This design was run with a modified .lib file in place of the original IHP SG13G2 PDK's. Gate delays, capacitances and power were changed (see the excerpt below), so these are not the results of the original IHP SG13G2. The PDK's .lef, .gds and wire RC files are unchanged.

[src/rtl/axi_lite_wr_arbiter.sv]
// N-master to 1-slave AXI4-Lite write-path arbiter: round-robin on AW valid,
// one outstanding write, AW/W forwarded independently, B routed to the owner only.
module axi_lite_wr_arbiter #(
    parameter int NUM_MASTERS = 2,
    parameter int ADDR_WIDTH  = 32,
    parameter int DATA_WIDTH  = 32,
    parameter int STRB_WIDTH  = DATA_WIDTH / 8
) (
    input  logic                              clk,
    input  logic                              rst,
    input  logic [NUM_MASTERS*ADDR_WIDTH-1:0] s_aw_addr,
    input  logic [NUM_MASTERS-1:0]            s_aw_valid,
    output logic [NUM_MASTERS-1:0]            s_aw_ready,
    input  logic [NUM_MASTERS*DATA_WIDTH-1:0] s_w_data,
    input  logic [NUM_MASTERS*STRB_WIDTH-1:0] s_w_strb,
    input  logic [NUM_MASTERS-1:0]            s_w_valid,
    output logic [NUM_MASTERS-1:0]            s_w_ready,
    output logic [1:0]                        s_b_resp,
    output logic [NUM_MASTERS-1:0]            s_b_valid,
    input  logic [NUM_MASTERS-1:0]            s_b_ready,
    output logic [ADDR_WIDTH-1:0]             m_aw_addr,
    output logic                              m_aw_valid,
    input  logic                              m_aw_ready,
    output logic [DATA_WIDTH-1:0]             m_w_data,
    output logic [STRB_WIDTH-1:0]             m_w_strb,
    output logic                              m_w_valid,
    input  logic                              m_w_ready,
    input  logic [1:0]                        m_b_resp,
    input  logic                              m_b_valid,
    output logic                              m_b_ready,
    output logic [NUM_MASTERS-1:0]            grant,
    output logic [1:0]                        o_dbg_state
);

    localparam int GW = (NUM_MASTERS > 1) ? $clog2(NUM_MASTERS) : 1;

    localparam logic [1:0] ST_IDLE = 2'd0;
    localparam logic [1:0] ST_XFER = 2'd1;
    localparam logic [1:0] ST_RESP = 2'd2;

    logic [1:0]             r_state;
    logic [NUM_MASTERS-1:0] r_grant;
    logic [GW-1:0]          r_gidx;
    logic [GW-1:0]          r_last;
    logic                   r_aw_done;
    logic                   r_w_done;

    logic          w_hi_found;
    logic          w_lo_found;
    logic [GW-1:0] w_hi_idx;
    logic [GW-1:0] w_lo_idx;
    logic          w_pick_valid;
    logic [GW-1:0] w_pick_idx;
    logic          w_in_xfer;
    logic          w_in_resp;
    logic          w_sel_aw_valid;
    logic          w_sel_w_valid;
    logic          w_sel_b_ready;
    logic          w_aw_hs;
    logic          w_w_hs;
    logic          w_b_hs;
    logic          w_both_done;

    // Round-robin: first requester above the last owner wins, else the lowest requester.
    always_comb begin
        w_hi_found = 1'b0;
        w_hi_idx   = '0;
        w_lo_found = 1'b0;
        w_lo_idx   = '0;
        for (int j = 0; j < NUM_MASTERS; j++) begin
            if (s_aw_valid[j] && !w_hi_found && (GW'(j) > r_last)) begin
                w_hi_found = 1'b1;
                w_hi_idx   = GW'(j);
            end
            if (s_aw_valid[j] && !w_lo_found) begin
                w_lo_found = 1'b1;
                w_lo_idx   = GW'(j);
            end
        end
    end

    assign w_pick_valid = w_hi_found | w_lo_found;
    assign w_pick_idx   = w_hi_found ? w_hi_idx : w_lo_idx;

    // Payload mux is an AND-OR on the one-hot grant, so it reads zero whenever nobody owns the bus.
    always_comb begin
        m_aw_addr = '0;
        m_w_data  = '0;
        m_w_strb  = '0;
        for (int j = 0; j < NUM_MASTERS; j++) begin
            if (r_grant[j]) begin
                m_aw_addr = s_aw_addr[j*ADDR_WIDTH +: ADDR_WIDTH];
                m_w_data  = s_w_data[j*DATA_WIDTH +: DATA_WIDTH];
                m_w_strb  = s_w_strb[j*STRB_WIDTH +: STRB_WIDTH];
            end
        end
    end

    assign w_in_xfer      = (r_state == ST_XFER);
    assign w_in_resp      = (r_state == ST_RESP);
    assign w_sel_aw_valid = |(s_aw_valid & r_grant);
    assign w_sel_w_valid  = |(s_w_valid & r_grant);
    assign w_sel_b_ready  = |(s_b_ready & r_grant);

    // A channel transfers on a cycle where valid and ready are both high at the rising edge;
    // ready is combinational from the far side, and each channel transfers once per write.
    assign m_aw_valid = w_in_xfer & w_sel_aw_valid & ~r_aw_done;
    assign m_w_valid  = w_in_xfer & w_sel_w_valid & ~r_w_done;
    assign s_aw_ready = (w_in_xfer & m_aw_ready & ~r_aw_done) ? r_grant : '0;
    assign s_w_ready  = (w_in_xfer & m_w_ready & ~r_w_done) ? r_grant : '0;
    assign m_b_ready  = w_in_resp & w_sel_b_ready;
    assign s_b_valid  = (w_in_resp & m_b_valid) ? r_grant : '0;
    assign s_b_resp   = (|r_grant) ? m_b_resp : 2'b00;

    assign w_aw_hs     = m_aw_valid & m_aw_ready;
    assign w_w_hs      = m_w_valid & m_w_ready;
    assign w_b_hs      = m_b_valid & m_b_ready;
    assign w_both_done = (r_aw_done | w_aw_hs) & (r_w_done | w_w_hs);

    assign grant       = r_grant;
    assign o_dbg_state = r_state;

    always_ff @(posedge clk) begin
        if (rst) begin
            r_state   <= ST_IDLE;
            r_grant   <= '0;
            r_gidx    <= '0;
            r_last    <= GW'(NUM_MASTERS - 1);
            r_aw_done <= 1'b0;
            r_w_done  <= 1'b0;
        end else begin
            case (r_state)
                ST_IDLE: begin
                    if (w_pick_valid) begin
                        r_grant <= NUM_MASTERS'(1) << w_pick_idx;
                        r_gidx  <= w_pick_idx;
                        r_state <= ST_XFER;
                    end
                end
                ST_XFER: begin
                    if (w_aw_hs) begin
                        r_aw_done <= 1'b1;
                    end
                    if (w_w_hs) begin
                        r_w_done <= 1'b1;
                    end
                    if (w_both_done) begin
                        r_state <= ST_RESP;
                    end
                end
                ST_RESP: begin
                    if (w_b_hs) begin
                        r_state   <= ST_IDLE;
                        r_last    <= r_gidx;
                        r_grant   <= '0;
                        r_aw_done <= 1'b0;
                        r_w_done  <= 1'b0;
                    end
                end
                default: begin
                    r_state   <= ST_IDLE;
                    r_grant   <= '0;
                    r_aw_done <= 1'b0;
                    r_w_done  <= 1'b0;
                end
            endcase
        end
    end

endmodule

[config.mk]
export PLATFORM = ihp-sg13g2
export DESIGN_NAME = axi_lite_wr_arbiter
export DESIGN_NICKNAME = d
export VERILOG_FILES = /design/src/rtl/axi_lite_wr_arbiter.sv
export SDC_FILE = /design/constraint.sdc
export NUM_CORES = 1
export LEC_CHECK = 0
export BUFFER_PORTS_ARGS = -buffer_cell sg13g2_buf_2
export CORE_ASPECT_RATIO = 1.1
export CORE_MARGIN = 24
export CORE_UTILIZATION = 33
export CTS_CLUSTER_SIZE = 6
export DETAILED_ROUTE_END_ITERATION = 16
export LIB_FILES = /design/modified/sg13g2_stdcell_typ_1p20V_25C.lib
export PLACE_DENSITY = 0.9
export SLEW_MARGIN = 20
export SYNTH_ARGS = -nofsm -noshare
export SYNTH_HDL_FRONTEND = slang
export SYNTH_SLANG_ARGS = --single-unit
[constraint.sdc]
create_clock -name clk -period 2 [get_ports clk]
set_input_delay 0.3 -clock clk [delete_from_list [all_inputs] [get_ports clk]]
set_output_delay 0.3 -clock clk [all_outputs]
set_load 0.03 [all_outputs]
[ihp-sg13g2_excerpts/config.mk]
# From ihp-sg13g2/config.mk (excerpt)
# A value set with ?= is a default, which the design's own settings replace.
export DONT_USE_CELLS += \
sg13g2_lgcp_1 \
sg13g2_sighold \
sg13g2_slgcp_1 \
sg13g2_dfrbp_2
export IO_PLACER_V ?= Metal2
export IO_PLACER_H ?= Metal3
export MIN_ROUTING_LAYER    ?= Metal2
export MAX_ROUTING_LAYER    ?= Metal5
[ihp-sg13g2_excerpts/tech.lef]
# From ihp-sg13g2/lef/sg13g2_tech.lef (excerpt)
LAYER Metal1
  TYPE ROUTING ;
  DIRECTION HORIZONTAL ;
  PITCH 0.42 ;
  WIDTH 0.16 ;
END Metal1
LAYER Metal2
  TYPE ROUTING ;
  DIRECTION VERTICAL ;
  PITCH 0.48 ;
  WIDTH 0.20 ;
END Metal2
LAYER Metal3
  TYPE ROUTING ;
  DIRECTION HORIZONTAL ;
  PITCH 0.42 ;
  WIDTH 0.20 ;
END Metal3
LAYER Metal4
  TYPE ROUTING ;
  DIRECTION VERTICAL ;
  PITCH 0.48 ;
  WIDTH 0.20 ;
END Metal4
LAYER Metal5
  TYPE ROUTING ;
  DIRECTION HORIZONTAL ;
  PITCH 0.42 ;
  WIDTH 0.20 ;
END Metal5
# From ihp-sg13g2/lef/sg13g2_stdcell.lef (excerpt)
SITE CoreSite
  CLASS CORE ;
  SIZE 0.48 BY 3.78 ;
END CoreSite
[ihp-sg13g2_excerpts/setRC.tcl]
# From ihp-sg13g2/setRC.tcl (excerpt)
# kohm/um and pF/um, for estimates until the routed wires are extracted.
set_layer_rc -layer Metal2 -resistance 2.53519E-03 -capacitance 1.69121E-04
set_layer_rc -layer Metal3 -resistance 1.54329E-03 -capacitance 1.82832E-04
set_layer_rc -layer Metal4 -resistance 6.31424E-04 -capacitance 1.66454E-04
set_layer_rc -layer Metal5 -resistance 6.84051E-04 -capacitance 8.57431E-05
set_wire_rc -signal -resistance 2.07259E-03 -capacitance 1.73072E-04
set_wire_rc -clock -resistance 2.48603E-03 -capacitance 1.44812E-04
[ihp-sg13g2_excerpts/modified/cells.lib]
/* modified .lib (not the original values) */
/* Excerpt of the modified library that the flow read. It holds, for a selection of cell families,
   the type with the most total area after synthesis of run 1. Some cells of the worst setup path
   after layout of run 1 are included. Some of that path's arcs have their delay table, with only
   the index points near the path's slews and loads. Of an arc's conditions, only those that set its
   delay on the path are kept. The other tables are samples, cut to their first index points. Other
   cells, attributes and tables are omitted. */
/* /design/modified/sg13g2_stdcell_typ_1p20V_25C.lib (modified) */
library (sg13g2_stdcell_typ_1p20V_25C) {
  delay_model : table_lookup;
  capacitive_load_unit (1,pf);
  leakage_power_unit : "1pW";
  time_unit : "1ns";
  voltage_unit : "1V";
  input_threshold_pct_fall : 50;
  input_threshold_pct_rise : 50;
  nom_voltage : 1.2;
  output_threshold_pct_fall : 50;
  output_threshold_pct_rise : 50;
  slew_lower_threshold_pct_fall : 20;
  slew_lower_threshold_pct_rise : 20;
  slew_upper_threshold_pct_fall : 80;
  slew_upper_threshold_pct_rise : 80;
  power_lut_template (POWER_7x7ds1) {
    variable_1 : input_transition_time;
    variable_2 : total_output_net_capacitance;
  }
  lu_table_template (TIMING_DELAY_7x7ds1) {
    variable_1 : input_net_transition;
    variable_2 : total_output_net_capacitance;
  }
  power_lut_template (passive_POWER_7x1ds1) {
    variable_1 : input_transition_time;
  }
  cell (sg13g2_a22oi_1) {
    area : 10.8486;
    cell_leakage_power : 126.367;
    pin (Y) {
      direction : "output";
      function : "!((A1*A2)+(B1*B2))";
      timing () {
        related_pin : "A1";
        timing_sense : negative_unate;
        timing_type : combinational;
        when : "(A2 * B1)";
        cell_fall (TIMING_DELAY_7x7ds1) {
          index_1 ("0.0186, 0.0966, 0.174, 0.3294");
          index_2 ("0.001, 0.0234");
          values ( \
            "0.0551661, 0.173191", \
            "0.0943469, 0.225319", \
            "0.119619, 0.271708", \
            "0.155203, 0.345733" \
          );
        }
      }
      internal_power () {
        related_pin : "B2";
        rise_power (POWER_7x7ds1) {
          index_1 ("0.0186, 0.0966");
          index_2 ("0.001, 0.0234, 0.039");
          values ( \
            "0.00295782, 0.00323712, 0.00322364", \
            "0.00265514, 0.00297866, 0.00304772" \
          );
        }
      }
    }
    pin (A1) {
      direction : "input";
      capacitance : 0.00226564;
      rise_capacitance : 0.00224882;
      fall_capacitance : 0.00228245;
    }
    pin (A2) {
      direction : "input";
      capacitance : 0.00225985;
      rise_capacitance : 0.00229735;
      fall_capacitance : 0.00222236;
    }
    pin (B1) {
      direction : "input";
      capacitance : 0.00221765;
      rise_capacitance : 0.00231779;
      fall_capacitance : 0.00211751;
    }
    pin (B2) {
      direction : "input";
      capacitance : 0.00220123;
      rise_capacitance : 0.00224752;
      fall_capacitance : 0.00215496;
    }
  }
  cell (sg13g2_and2_1) {
    area : 9.072;
    cell_leakage_power : 107.336;
    pin (X) {
      direction : "output";
      function : "(A*B)";
      timing () {
        related_pin : "A";
        timing_sense : positive_unate;
        timing_type : combinational;
        cell_rise (TIMING_DELAY_7x7ds1) {
          index_1 ("0.0186, 0.0966, 0.174");
          index_2 ("0.001, 0.0234");
          values ( \
            "0.0682864, 0.139134", \
            "0.101442, 0.173292", \
            "0.123199, 0.195901" \
          );
        }
      }
    }
    pin (A) {
      direction : "input";
      capacitance : 0.00188149;
      rise_capacitance : 0.00188283;
      fall_capacitance : 0.00188015;
    }
    pin (B) {
      direction : "input";
      capacitance : 0.00187673;
      rise_capacitance : 0.00191623;
      fall_capacitance : 0.00183723;
    }
  }
  cell (sg13g2_buf_1) {
    area : 7.2576;
    cell_leakage_power : 122.452;
    pin (X) {
      direction : "output";
      function : "A";
      timing () {
        related_pin : "A";
        timing_sense : positive_unate;
        timing_type : combinational;
        cell_rise (TIMING_DELAY_7x7ds1) {
          index_1 ("0.0186, 0.0966, 0.174");
          index_2 ("0.001, 0.0234, 0.039");
          values ( \
            "0.0596411, 0.138378, 0.190669", \
            "0.0995692, 0.179074, 0.23145", \
            "0.124546, 0.204935, 0.257212" \
          );
        }
      }
    }
    pin (A) {
      direction : "input";
      capacitance : 0.00156174;
      rise_capacitance : 0.00158198;
      fall_capacitance : 0.00154149;
    }
  }
  cell (sg13g2_buf_2) {
    area : 9.072;
    pin (X) {
      direction : "output";
      function : "A";
      timing () {
        related_pin : "A";
        timing_sense : positive_unate;
        timing_type : combinational;
        cell_rise (TIMING_DELAY_7x7ds1) {
          index_1 ("0.0186, 0.0966, 0.174");
          index_2 ("0.001, 0.0468, 0.078");
          values ( \
            "0.067282, 0.151442, 0.20396", \
            "0.11221, 0.197668, 0.250128", \
            "0.14128, 0.228515, 0.281056" \
          );
        }
      }
    }
    pin (A) {
      direction : "input";
      capacitance : 0.00180729;
      rise_capacitance : 0.00183747;
      fall_capacitance : 0.00177711;
    }
  }
  cell (sg13g2_dfrbpq_1) {
    area : 48.9888;
    cell_leakage_power : 612.619;
    pin (Q) {
      direction : "output";
      function : "IQ";
    }
    pin (CLK) {
      direction : "input";
      capacitance : 0.00285277;
      rise_capacitance : 0.00305843;
      fall_capacitance : 0.00261283;
      internal_power () {
        rise_power (passive_POWER_7x1ds1) {
          index_1 ("0.0186, 0.0966, 0.174");
          values ( \
            "0.00938978, 0.00906142, 0.00908386" \
          );
        }
      }
    }
    pin (D) {
      direction : "input";
      capacitance : 0.00146221;
      rise_capacitance : 0.00145182;
      fall_capacitance : 0.00147261;
    }
    pin (RESET_B) {
      direction : "input";
      capacitance : 0.00523926;
      rise_capacitance : 0.00524949;
      fall_capacitance : 0.00523073;
    }
    ff (IQ,IQN) {
      clear : "RESET_B'";
      clocked_on : "CLK";
      next_state : "D";
    }
  }
  cell (sg13g2_dfrbpq_2) {
    area : 50.8032;
    pin (Q) {
      direction : "output";
      function : "IQ";
      timing () {
        related_pin : "CLK";
        timing_sense : non_unate;
        timing_type : rising_edge;
        cell_rise (TIMING_DELAY_7x7ds1) {
          index_1 ("0.0186, 0.0966, 0.174");
          index_2 ("0.001, 0.0468");
          values ( \
            "0.217723, 0.311019", \
            "0.266536, 0.359821", \
            "0.29993, 0.393193" \
          );
        }
      }
    }
    pin (CLK) {
      direction : "input";
      capacitance : 0.00286243;
      rise_capacitance : 0.00306844;
      fall_capacitance : 0.00262208;
    }
    pin (D) {
      direction : "input";
      capacitance : 0.00146598;
      rise_capacitance : 0.00145573;
      fall_capacitance : 0.00147624;
    }
    pin (RESET_B) {
      direction : "input";
      capacitance : 0.00528464;
      rise_capacitance : 0.00529531;
      fall_capacitance : 0.00527575;
    }
    ff (IQ,IQN) {
      clear : "RESET_B'";
      clocked_on : "CLK";
      next_state : "D";
    }
  }
  cell (sg13g2_inv_1) {
    area : 5.4432;
    cell_leakage_power : 56.0728;
    pin (Y) {
      direction : "output";
      function : "!(A)";
      timing () {
        related_pin : "A";
        timing_sense : negative_unate;
        timing_type : combinational;
        cell_rise (TIMING_DELAY_7x7ds1) {
          index_1 ("0.0186, 0.0966");
          index_2 ("0.001, 0.0234");
          values ( \
            "0.0263228, 0.108668", \
            "0.0509868, 0.163045" \
          );
        }
      }
      internal_power () {
        related_pin : "A";
        rise_power (POWER_7x7ds1) {
          index_1 ("0.0186, 0.0966, 0.174");
          index_2 ("0.001, 0.0234, 0.039");
          values ( \
            "0.0013969, 0.00179633, 0.00179084", \
            "0.00139649, 0.00157398, 0.00164451", \
            "0.00156529, 0.00152274, 0.00156534" \
          );
        }
      }
    }
    pin (A) {
      direction : "input";
      capacitance : 0.00235131;
      rise_capacitance : 0.00239374;
      fall_capacitance : 0.00230888;
    }
  }
  cell (sg13g2_mux2_1) {
    area : 18.144;
    cell_leakage_power : 206.925;
    pin (X) {
      direction : "output";
      function : "(!S*A0)+(S*A1)";
      timing () {
        related_pin : "A0";
        timing_sense : positive_unate;
        timing_type : combinational;
        cell_rise (TIMING_DELAY_7x7ds1) {
          index_1 ("0.0186, 0.0966, 0.174");
          index_2 ("0.001, 0.0234");
          values ( \
            "0.147749, 0.279819", \
            "0.214164, 0.346856", \
            "0.259359, 0.393722" \
          );
        }
      }
    }
    pin (A0) {
      direction : "input";
      capacitance : 0.00194638;
      rise_capacitance : 0.00197611;
      fall_capacitance : 0.00191666;
    }
    pin (A1) {
      direction : "input";
      capacitance : 0.00201923;
      rise_capacitance : 0.00204883;
      fall_capacitance : 0.00198962;
    }
    pin (S) {
      direction : "input";
      capacitance : 0.00353522;
      rise_capacitance : 0.00356761;
      fall_capacitance : 0.00350282;
    }
  }
  cell (sg13g2_nand2b_1) {
    area : 9.072;
    cell_leakage_power : 124.759;
    pin (Y) {
      direction : "output";
      function : "!(!A_N*B)";
      timing () {
        related_pin : "A_N";
        timing_sense : positive_unate;
        timing_type : combinational;
        cell_rise (TIMING_DELAY_7x7ds1) {
          index_1 ("0.0186, 0.0966, 0.174");
          index_2 ("0.001, 0.0234, 0.039");
          values ( \
            "0.0703214, 0.15871, 0.217463", \
            "0.115345, 0.204505, 0.263511", \
            "0.143741, 0.233716, 0.292629" \
          );
        }
      }
    }
    pin (A_N) {
      direction : "input";
      capacitance : 0.00228702;
      rise_capacitance : 0.00231754;
      fall_capacitance : 0.00225651;
    }
    pin (B) {
      direction : "input";
      capacitance : 0.00308588;
      rise_capacitance : 0.00320658;
      fall_capacitance : 0.00296518;
    }
  }
  cell (sg13g2_nor3_1) {
    area : 9.072;
    cell_leakage_power : 105.543;
    pin (Y) {
      direction : "output";
      function : "!(A+B+C)";
      timing () {
        related_pin : "A";
        timing_sense : negative_unate;
        timing_type : combinational;
        cell_rise (TIMING_DELAY_7x7ds1) {
          index_1 ("0.0186, 0.0966");
          index_2 ("0.001, 0.0234, 0.039");
          values ( \
            "0.126665, 0.454743, 0.680034", \
            "0.168861, 0.499924, 0.725921" \
          );
        }
      }
    }
    pin (A) {
      direction : "input";
      capacitance : 0.00292065;
      rise_capacitance : 0.00288103;
      fall_capacitance : 0.00296027;
    }
    pin (B) {
      direction : "input";
      capacitance : 0.00293159;
      rise_capacitance : 0.00292227;
      fall_capacitance : 0.00294092;
    }
    pin (C) {
      direction : "input";
      capacitance : 0.0028118;
      rise_capacitance : 0.00288689;
      fall_capacitance : 0.0027367;
    }
  }
  cell (sg13g2_o21ai_1) {
    area : 9.072;
    cell_leakage_power : 103.845;
    pin (Y) {
      direction : "output";
      function : "!((A1+A2)*B1)";
      timing () {
        related_pin : "A1";
        timing_sense : negative_unate;
        timing_type : combinational;
        cell_rise (TIMING_DELAY_7x7ds1) {
          index_1 ("0.0186, 0.0966, 0.174");
          index_2 ("0.001, 0.0234, 0.039");
          values ( \
            "0.114967, 0.384638, 0.569292", \
            "0.163999, 0.440375, 0.625516", \
            "0.19588, 0.488076, 0.673894" \
          );
        }
      }
    }
    pin (A1) {
      direction : "input";
      capacitance : 0.00236009;
      rise_capacitance : 0.00242493;
      fall_capacitance : 0.00229524;
    }
    pin (A2) {
      direction : "input";
      capacitance : 0.00233842;
      rise_capacitance : 0.00246928;
      fall_capacitance : 0.00220756;
    }
    pin (B1) {
      direction : "input";
      capacitance : 0.00224674;
      rise_capacitance : 0.00230973;
      fall_capacitance : 0.00218375;
    }
  }
  cell (sg13g2_or3_1) {
    area : 12.7008;
    cell_leakage_power : 89.0038;
    pin (X) {
      direction : "output";
      function : "(A+B+C)";
      timing () {
        related_pin : "A";
        timing_sense : positive_unate;
        timing_type : combinational;
        cell_rise (TIMING_DELAY_7x7ds1) {
          index_1 ("0.0186, 0.0966");
          index_2 ("0.001, 0.0234, 0.039");
          values ( \
            "0.122012, 0.249852, 0.332464", \
            "0.199285, 0.327872, 0.410408" \
          );
        }
      }
    }
    pin (A) {
      direction : "input";
      capacitance : 0.00256829;
      rise_capacitance : 0.00257876;
      fall_capacitance : 0.00255782;
    }
    pin (B) {
      direction : "input";
      capacitance : 0.00250235;
      rise_capacitance : 0.00253874;
      fall_capacitance : 0.00246597;
    }
    pin (C) {
      direction : "input";
      capacitance : 0.00237905;
      rise_capacitance : 0.0024744;
      fall_capacitance : 0.00228371;
    }
  }
  cell (sg13g2_tiehi) {
    area : 7.2576;
    cell_leakage_power : 36.001;
    pin (L_HI) {
      direction : "output";
      function : "1";
    }
  }
}
The following results are with the modified .lib, not the original.
# The excerpt's cells in the synthesized netlist of run 1
# cell count total_area_um2
set synth_cell_usage {}
lappend synth_cell_usage {a22oi_1 72 781.1}
lappend synth_cell_usage {inv_1 75 408.2}
lappend synth_cell_usage {dfrbpq_1 8 391.9}
lappend synth_cell_usage {nor3_1 14 127.0}
lappend synth_cell_usage {buf_1 15 108.9}
lappend synth_cell_usage {and2_1 4 36.3}
lappend synth_cell_usage {o21ai_1 3 27.2}
lappend synth_cell_usage {or3_1 2 25.4}
lappend synth_cell_usage {mux2_1 1 18.1}
lappend synth_cell_usage {nand2b_1 2 18.1}
lappend synth_cell_usage {buf_2 1 9.1}
lappend synth_cell_usage {tiehi 1 7.3}
lappend synth_cell_usage {{other types (8)} 22 219.5}
lappend synth_cell_usage {{all cells} 220 2178.2}

# Slew, load and delay along the final worst setup path of run 1
# Extracted parasitics: loads include the wires, and delays are computed at the effective capacitance, not at the whole load.
dict set report layout_launch {
  path_kind {register to output}
  launch_clock_arrival_ns 0.1950
}
# cell pins edge_in_out wire_delay_in_ns input_slew_ns output_load_pF arc_delay_ns out_arrival_ns
set layout_path_arcs {}
lappend layout_path_arcs {dfrbpq_2 {CLK to Q} {rise to rise} 0.0000 0.0433 0.0312 0.2945 0.4895}
lappend layout_path_arcs {buf_2 {A to X} {rise to rise} 0.0004 0.0964 0.0264 0.1592 0.6490}
lappend layout_path_arcs {buf_1 {A to X} {rise to rise} 0.0005 0.0776 0.0203 0.1581 0.8077}
lappend layout_path_arcs {buf_1 {A to X} {rise to rise} 0.0001 0.1086 0.0212 0.1753 0.9831}
lappend layout_path_arcs {buf_1 {A to X} {rise to rise} 0.0003 0.1134 0.0236 0.1853 1.1686}
lappend layout_path_arcs {a22oi_1 {A1 to Y} {rise to fall} 0.0002 0.1234 0.0035 0.1187 1.2876}
lappend layout_path_arcs {inv_1 {A to Y} {fall to rise} 0.0000 0.0794 0.0037 0.0581 1.3458}
lappend layout_path_arcs {buf_2 {A to X} {rise to rise} 0.0000 0.0444 0.0361 0.1466 1.4924}
dict set report layout_path_end {
  arrival_ns 1.4930
  t_required_ns 1.7000
  slack_ns 0.2070
}

The following results are with the modified .lib, not the original.
==> results of run 1 <==
==> worst max-delay path, delay by kind of cell (launching register included) <==
| family | cells | cell delay (ns) |
|---|---|---|
| buffers and inverters | 6 | 0.90 |
| DFF | 1 | 0.29 |
| AOI/OAI and AO/OA | 1 | 0.12 |
==> logic make-up after synthesis <==
| kind of cell | after synthesis | share of synthesized area |
|---|---|---|
| AOI/OAI and AO/OA | 79 | 0.3878 |
| buffers and inverters | 93 | 0.2632 |
| DFF | 8 | 0.1799 |
| muxes | 1 | 0.008330 |
| other | 1 | 0.003332 |
| and+or+nand+nor | 38 | 0.1574 |
==> sequential cells by signal (all words and copies together), names as in the netlist <==
register,count
grant,2
o_dbg_state,2
r_aw_done,1
r_gidx,1
r_last,1
r_w_done,1
==> cells in the final DEF (no fill, tap or decap), types with 4 or more instances in the layout <==
cell / n
nor3_1: 14
nor2_1: 5
inv_1: 75
a21oi_1: 4
and2_1: 4
buf_2: 234
a22oi_1: 72
buf_1: 24
dfrbpq_1: 7
nor2b_1: 4
tiehi: 8
==> metrics by stage <==
stage                     std cells  setup WS [ns]  utilization  instance area [um2]
after floorplan                 227         0.3902            -                 2232
after global placement          467         0.4370       0.7110                 4362
after detailed placement        467         0.3245       0.7110                 4362
after CTS                       470        0.09660       0.7181                 4405
after global routing            470        0.06945       0.7193                 4413
final                           470         0.2069       0.7193                 4413
==> metal layers <==
layer	part of all wire	wire [um]
Metal2	0.51	7333
Metal3	0.46	6621
Metal4	0.020	281
Metal5	0.0038	54
==> final cells by class <==
class | count | area [um2] | share of cell area
timing repair buffer | 258 | 2297 | 0.5206
multi-input combinational | 118 | 1212 | 0.2747
inverter | 75 | 408.2 | 0.09252
sequential | 8 | 393.7 | 0.08923
tie | 8 | 58.06 | 0.01316
clock buffer | 3 | 43.55 | 0.009868
==> report_power, final <==
group          internal [uW]  switching, uW
logic                    139            243
registers                187           3.21
clock network           39.4           35.5
==> what timing repair did <==
action,CTS,global route
endpoints found under the setup margin,0,2
gates resized for setup,0,3
setup buffers,0,0
hold buffers,0,0
==> worst max-delay path by stage <==
stage                              start             to  slack, ns  depth (start not counted)
after global placement          grant[1]  m_aw_addr[20]       0.44                          7
after detailed placement        grant[1]   m_w_data[17]       0.32                          7
after floorplan           o_dbg_state[0]     m_aw_valid       0.39                          3
after global routing            grant[1]    m_w_strb[0]       0.07                          7
final                           grant[1]  m_aw_addr[23]       0.21                          7
after CTS                       grant[1]   m_w_data[17]        0.1                          7
==> key figures, run 1 <==
Synthesis
  • Most frequent cell after synthesis: inv_1
  • Syn Inst Count: 220
  • Post-synth top area share: 0.3586
  • Post-synth top area cell: a22oi_1
  • Number of synthesized register bits: 8
  • Sequential fraction of the synthesis area: 0.1799
  • Top_reg_cell synth: dfrbpq_1
  • YS warnings: 1
  • Synthesized area per cell: 9.913 um2
  • Synth top area cells: a22oi_1, inv_1, dfrbpq_1, nor3_1, buf_1
  • Netlist cell types: 20
  • YS chip area: 2178 um2
  • Post-synth top cells: inv_1, a22oi_1, buf_1
  • Cell area after synthesis: 2181 um2

Route
  • Vias/cell: 5.128
  • Drt wl/cell: 30.40 um
  • Initial DRC count: 218
  • Final wirelength: 14.29 mm
  • Routed vias: 2410
  • DRC viols: 0
  • Final ANT Viol Nets: 0
  • First-pass iteration count of the detailed router: 4

Worst hold path
  • Hold-critical path depth: 2
  • Worst hold path endpoint: r_gidx
  • Worst hold start: rst
  • HP Class: in -> reg

Power and ir drop
  • Final Power: 647.9 uW
  • Peak supply drop: 2.174 mV
  • Leak: 0.1196 uW
  • Power per cell area: 146.8 nW/um2

Layout
  • Share of layout cells above drive strength 1: 0.5106
  • Nets: 621
  • Antenna Cells: 0
  • Filler cells: 315
  • Area delta synth->final: 102.3%

Placed design
  • IO buf count: 231
  • RD Place Congestion: 0.7104
  • Post-DP HPWL: 13.34 mm

Worst setup path
  • Worst Setup Start Kind: register
  • Critical Path Max Stage Delay: 0.29 ns
  • Crit path capture type: primary output
  • Worst EP required: 1.70 ns
  • Worst r2r src: grant[0]
  • FF-to-FF End: r_last
  • Crit-path cells: buf_2 -> buf_1 -> buf_1 -> buf_1 -> a22oi_1 -> inv_1 -> buf_2
  • Critical path class: reg -> out
  • FF-to-FF path depth: 5
  • Crit-path max FO: 8
  • WP data arrival: 1.49 ns
  • Cell mode on critical path: buf_1
  • Crit-path slowest cell: dfrbpq_2
  • Setup slack, reg-to-reg: 0.46 ns

Timing
  • Period minus WS final: 1.793 ns
  • Max-fanout violation count: 0
  • Peak Freq: 557.7 MHz
  • Setup TNS: 0 ns
  • RSZ-0062 raised after global routing: no
  • Worst slew pin tran: 0.3098 ns
  • Layout Skew: 0.0002048 ns
  • Final hold slack: 0.3011 ns
  • Final Cycle Share: 0.8965
  • Final Hold Vio Count: 0
  • Slew HR: 0.8764
  • # setup viols final: 0
  • Slew Limit Fails: 0

Clock network
  • Clk pin slew, worst setup/hold paths: 0.04 ns
  • CTS tree: built
  • Maximum clock insertion buffer count: 2
  • Clock Latency Late Sink: 0.20 ns
  • H-tree lvl count: 1
  • Clk sinks: 8
  • CTS buffer count: 3
  • Root buffer cell: buf_4

Global routing
  • First-pass GRT wire length: 19.18 mm
  • GR Metal4 Demand/Resource: 0.001392
  • Total grt overflow: 0
  • Initial antenna violation count: 0
  • GRT Util Overall: 0.1087
  • GR Util Metal2: 0.2645
  • Vias in the first global route: 2246
  • Busiest layer in global routing: Metal2
  • Largest net degree at the start of global routing: 9
  • Metal3 Use GR: 0.1776

Floorplan
  • Core area: 6134 um2
  • I/O pins: 232
  • Well Taps: 0
  • FP Rows: 21
  • Die Area: 16730 um2
  • Die Height: 133.3 um
  • Starting Density: 0.3555
  • Die width: 125.5 um

Run
  • Max cap viols: 0

Status
  • Status: complete, no violations
(Power assumes the default switching activity.)
==> inputs of run 2 (changes only) <==
--- a/config.mk
+++ b/config.mk
@@ -8,11 +8,11 @@
 export BUFFER_PORTS_ARGS = -buffer_cell sg13g2_buf_2
 export CORE_ASPECT_RATIO = 1.1
 export CORE_MARGIN = 24
-export CORE_UTILIZATION = 33
+export CORE_UTILIZATION = 30
 export CTS_CLUSTER_SIZE = 6
 export DETAILED_ROUTE_END_ITERATION = 16
 export LIB_FILES = /design/modified/sg13g2_stdcell_typ_1p20V_25C.lib
-export PLACE_DENSITY = 0.9
+export PLACE_DENSITY = 0.83
 export SLEW_MARGIN = 20
 export SYNTH_ARGS = -nofsm -noshare
 export SYNTH_HDL_FRONTEND = slang
The following results are with the modified .lib, not the original.
==> key figures, run 2 (synthesis results as in run 1) <==
Worst setup path
  • Critical path class: reg -> out
  • WP data arrival: 1.49 ns
  • Cell mode on critical path: buf_1
  • Crit-path slowest cell: dfrbpq_1
  • Crit-path max FO: 8
  • Critical Path Max Stage Delay: 0.29 ns
  • Worst EP required: 1.70 ns
  • Worst Setup Start Kind: register
  • Crit-path cells: buf_1 -> buf_1 -> buf_1 -> buf_1 -> a22oi_1 -> inv_1 -> buf_2
  • Crit path capture type: primary output

Clock network
  • CTS tree: built
  • Clock Latency Late Sink: 0.20 ns
  • Root buffer cell: buf_4
  • Clk sinks: 8
  • Maximum clock insertion buffer count: 2
  • H-tree lvl count: 1
  • Clk pin slew, worst setup/hold paths: 0.04 ns
  • Post-CTS Setup Inserts: 0
  • CTS buffer count: 3

Power and ir drop
  • Clock share of power: 0.116
  • Internal Power: 365.7 uW
  • Leak: 0.1517 uW
  • Sw Share: 0.4329
  • Gate power share: 0.590
  • Power per cell area: 145.9 nW/um2
  • Sequential share of power: 0.294
  • Peak supply drop: 2.494 mV
  • Net Sw Power: 279.3 uW

Timing
  • Final hold slack: 0.3167 ns
  • Setup TNS: 0 ns
  • Slew Limit Fails: 0
  • RSZ-0062 raised after global routing: no
  • # setup viols final: 0
  • Worst slew pin tran: 0.4612 ns
  • Period minus WS final: 1.787 ns
  • Slew HR: 0.8161
  • Peak Freq: 559.6 MHz
  • Final Hold Vio Count: 0
  • Layout Skew: 0.001037 ns
  • Final Cycle Share: 0.8935
  • Max-fanout violation count: 0

Global routing
  • First-pass GRT wire length: 18.42 mm
  • Total grt overflow: 0
  • Largest net degree at the start of global routing: 9
  • Initial antenna violation count: 0
  • GRT Util Overall: 0.09733
  • Vias in the first global route: 2272

Placed design
  • IO buf count: 231
  • Post-DP HPWL: 12.75 mm
  • RD Place Congestion: 0.6719

Route
  • Drt wl/cell: 29.14 um
  • Final wirelength: 13.75 mm
  • Wl on Metal2: 7.279 mm
  • Routed vias: 2416
  • Uppermost layer routed: Metal5
  • First-pass iteration count of the detailed router: 6
  • Vias/cell: 5.119
  • DRC viols: 0
  • Final ANT Viol Nets: 0
  • Routed wl Metal3: 6.085 mm
  • Metal4 routed WL: 366 um
  • Initial DRC count: 211

Floorplan
  • FP Rows: 23
  • Starting Density: 0.3092
  • Well Taps: 0
  • Die Area: 17770 um2
  • Die width: 129.3 um
  • Core area: 7053 um2
  • I/O pins: 232
  • Die Height: 137.4 um

Layout
  • Nets: 623
  • Area delta synth->final: 102.7%
  • Commonest non-fill, non-tap cell in the layout: buf_2
  • Share of layout cells above drive strength 1: 0.5021
  • Most frequent cells in the layout: buf_2, inv_1, a22oi_1
  • Antenna Cells: 0

Status
  • Status: complete, no violations

Run
  • Max cap viols: 0

Worst hold path
  • HP Class: in -> reg
-- run 2: stage by stage --
step	setup WS, ns	instance area, um2	total power, uW	util	std cells
after floorplan	0.3902	2232	396.0	-	227
after global placement	0.3363	4375	564.3	0.6203	469
after detailed placement	0.3145	4375	571.0	0.6203	469
after CTS	0.07430	4418	648.4	0.6264	472
after global routing	0.01871	4422	690.6	0.6270	472
final	0.2131	4422	645.2	0.6270	472
-- run 2: what timing repair did --
item | 4_1_cts | 5_1_grt
endpoints found under the setup margin | 0 | 32
gates resized for setup | 0 | 1
hold buffers | 0 | 0
-- run 2: layer usage --
layer | up-vias | GRT usage
Metal4 | 2 | 0
Metal2 | 1091 | 0.2519
Metal1 | 1244 | -
Metal3 | 79 | 0.1467
Metal5 | - | 0
-- run 2: final cells by class --
class                           instances  area (um2)
Clock buffer                            3       43.55
Fill cell                             413        2631
Inverter                               75       408.2
Multi-Input combinational cell        118        1212
Sequential cell                         8       391.9
Tie cell                                8       58.06
Timing Repair Buffer                  260        2308
-- run 2: worst paths after layout --
path / startpoint / endpoint / slack [ns] / depth (start not counted)
max: grant[1] / m_aw_addr[14] / 0.21 / 7
max reg2reg: grant[0] / grant[1] / 0.36 / 5
min reg2reg: r_gidx / r_gidx / 0.41 / 2
min: rst / r_gidx / 0.32 / 2
-- run 2: worst max-delay path, delay by kind of cell, from the launching register on --
| family | cells | cell delay [ns] |
|---|---|---|
| AO/OA/AOI/OAI | 1 | 0.11 |
| buffers and inverters | 6 | 0.90 |
| flip-flops | 1 | 0.29 |
-- run 2: power by group through the flow --
stage	clock [uW]	sequential [uW]	combinational, uW
2_1_floorplan	0	196	200
3_3_place_gp	0	192	373
3_5_place_dp	0	192	379
4_1_cts	78.7	190	380
5_1_grt	86.8	190	413
6_report	74.6	190	381
==> inputs of run 3 (changes only) <==
--- a/config.mk
+++ b/config.mk
@@ -6,7 +6,7 @@
 export NUM_CORES = 1
 export LEC_CHECK = 0
 export BUFFER_PORTS_ARGS = -buffer_cell sg13g2_buf_2
-export CORE_ASPECT_RATIO = 1.1
+export CORE_ASPECT_RATIO = 1.4
 export CORE_MARGIN = 24
 export CORE_UTILIZATION = 30
 export CTS_CLUSTER_SIZE = 6
The following results are with the modified .lib, not the original.
==> key figures, run 3 (synthesis results as in run 1) <==
Status
  • Status: complete, no violations

Clock network
  • CTS tree: built
  • Clk pin slew, worst setup/hold paths: 0.04 ns
  • CTS buffer count: 3
  • Hold-fix buffers, CTS: 0
  • Root buffer cell: buf_4
  • Post-CTS Setup Inserts: 0
  • H-tree lvl count: 1
  • Clock Latency Late Sink: 0.20 ns
  • Clk sinks: 8
  • Maximum clock insertion buffer count: 2
  • PostCTS Resize Cnt: 0

Worst setup path
  • FF-to-FF End: r_w_done
  • Crit-path max FO: 8
  • Critical path class: reg -> out
  • FF-to-FF path depth: 6
  • Crit path capture type: primary output
  • Setup slack, reg-to-reg: 0.47 ns
  • Critical Path Max Stage Delay: 0.33 ns
  • Worst EP required: 1.70 ns
  • Crit-path cells: buf_1 -> buf_1 -> buf_1 -> a22oi_1 -> inv_1 -> buf_2
  • WP data arrival: 1.49 ns
  • Worst Setup Start Kind: register
  • Cell mode on critical path: buf_1
  • Crit-path slowest cell: dfrbpq_1
  • Worst r2r src: grant[1]

Floorplan
  • Core area: 7076 um2
  • Starting Density: 0.3082
  • I/O pins: 232
  • Die Height: 148.9 um
  • Die Area: 17880 um2
  • Die width: 120.1 um
  • FP Rows: 26
  • Well Taps: 0

Layout
  • Commonest non-fill, non-tap cell in the layout: buf_2
  • Area delta synth->final: 102.2%
  • Antenna Cells: 0
  • Share of layout cells above drive strength 1: 0.5011
  • Most frequent cells in the layout: buf_2, inv_1, a22oi_1
  • Nets: 622
  • Fin area: 4411 um2
  • Filler cells: 425

Global routing
  • First-pass GRT wire length: 17.92 mm
  • Largest net degree at the start of global routing: 9
  • Total grt overflow: 0
  • Initial antenna violation count: 0
  • Vias in the first global route: 2241
  • GRT Util Overall: 0.09530

Route
  • Initial DRC count: 146
  • Metal4 routed WL: 430 um
  • Routed vias: 2357
  • Final wirelength: 13.55 mm
  • Wl on Metal2: 7.173 mm
  • Drt wl/cell: 28.77 um
  • First-pass iteration count of the detailed router: 4
  • Routed wl Metal3: 5.946 mm
  • Final ANT Viol Nets: 0
  • DRC viols: 0
  • Vias/cell: 5.004
  • Uppermost layer routed: Metal4

Placed design
  • RD Place Congestion: 0.6740
  • IO buf count: 231
  • Post-DP HPWL: 12.63 mm
  • Placed inst area: 4367 um2

Timing
  • Slew Limit Fails: 0
  • Worst slew pin tran: 0.3168 ns
  • Peak Freq: 559.2 MHz
  • Final Cycle Share: 0.8941
  • Final Hold Vio Count: 0
  • RSZ-0062 raised after global routing: no
  • Max-fanout violation count: 0
  • Period minus WS final: 1.788 ns
  • # setup viols final: 0
  • Slew HR: 0.8736
  • Setup TNS: 0 ns
  • Layout Skew: 0.0003019 ns
  • Final hold slack: 0.2934 ns

Worst hold path
  • Worst hold start: rst
  • HP Class: in -> reg
  • Hold-critical path depth: 2
  • Worst hold path endpoint: r_gidx

Run
  • Max cap viols: 0

Power and ir drop
  • Final Power: 644.8 uW
  • Peak supply drop: 2.393 mV
  • Power per cell area: 146.2 nW/um2
  • Leak: 0.1520 uW
[run 3: cell count changes in the layout (fill, tap and decap cells not counted)]
cell	previous run	this run
nor2_2	1	0
buf_1	28	27
nor2_1	5	6
[run 3: worst max path at each step]
stage	start	end	slack, ns	cells after the start
final	grant[1]	m_w_data[14]	0.21	6
after detailed placement	grant[1]	m_w_data[29]	0.44	7
after global placement	grant[1]	m_w_data[14]	0.52	6
after global routing	grant[0]	m_aw_addr[10]	0.05	8
after floorplan	o_dbg_state[0]	m_aw_valid	0.39	3
after CTS	grant[1]	m_aw_addr[9]	0.21	7
[run 3: routing by layer]
metal   track usage  up-vias
Metal2       0.2459     1034
Metal3       0.1459       82
Metal1            -     1241
Metal5            0        -
Metal4    0.0008009        0
[run 3: cell type report]
| cell class | instances | area (um2) | area share |
|---|---|---|---|
| Inverter | 75 | 408.2 | 0.09255 |
| Tie cell | 8 | 58.06 | 0.01316 |
| Clock buffer | 3 | 43.55 | 0.009872 |
| Multi-Input combinational cell | 118 | 1208 | 0.2740 |
| Sequential cell | 8 | 391.9 | 0.08885 |
| Timing Repair Buffer | 259 | 2301 | 0.5216 |
[run 3: worst max-delay path: cells and delay by family (launching register included)]
family	cells	cell delay (ns)
buffers and inverters	5	0.83
AOI/OAI and AO/OA	1	0.12
DFF	1	0.33
[run 3: stage by stage]
step           setup WS, ns  instances    util
6_report             0.2118        471  0.6233
2_1_floorplan        0.3902        227       -
4_1_cts              0.2114        471  0.6233
5_1_grt             0.04855        471  0.6233
3_3_place_gp         0.5188        468  0.6172
3_5_place_dp         0.4421        468  0.6172
[run 3: power breakdown]
part | internal [uW] | switching (uW) | total (uW)
Clock | 39.4 | 36.6 | 76.1
Sequential | 187 | 3.46 | 190
Combinational | 139 | 240 | 378
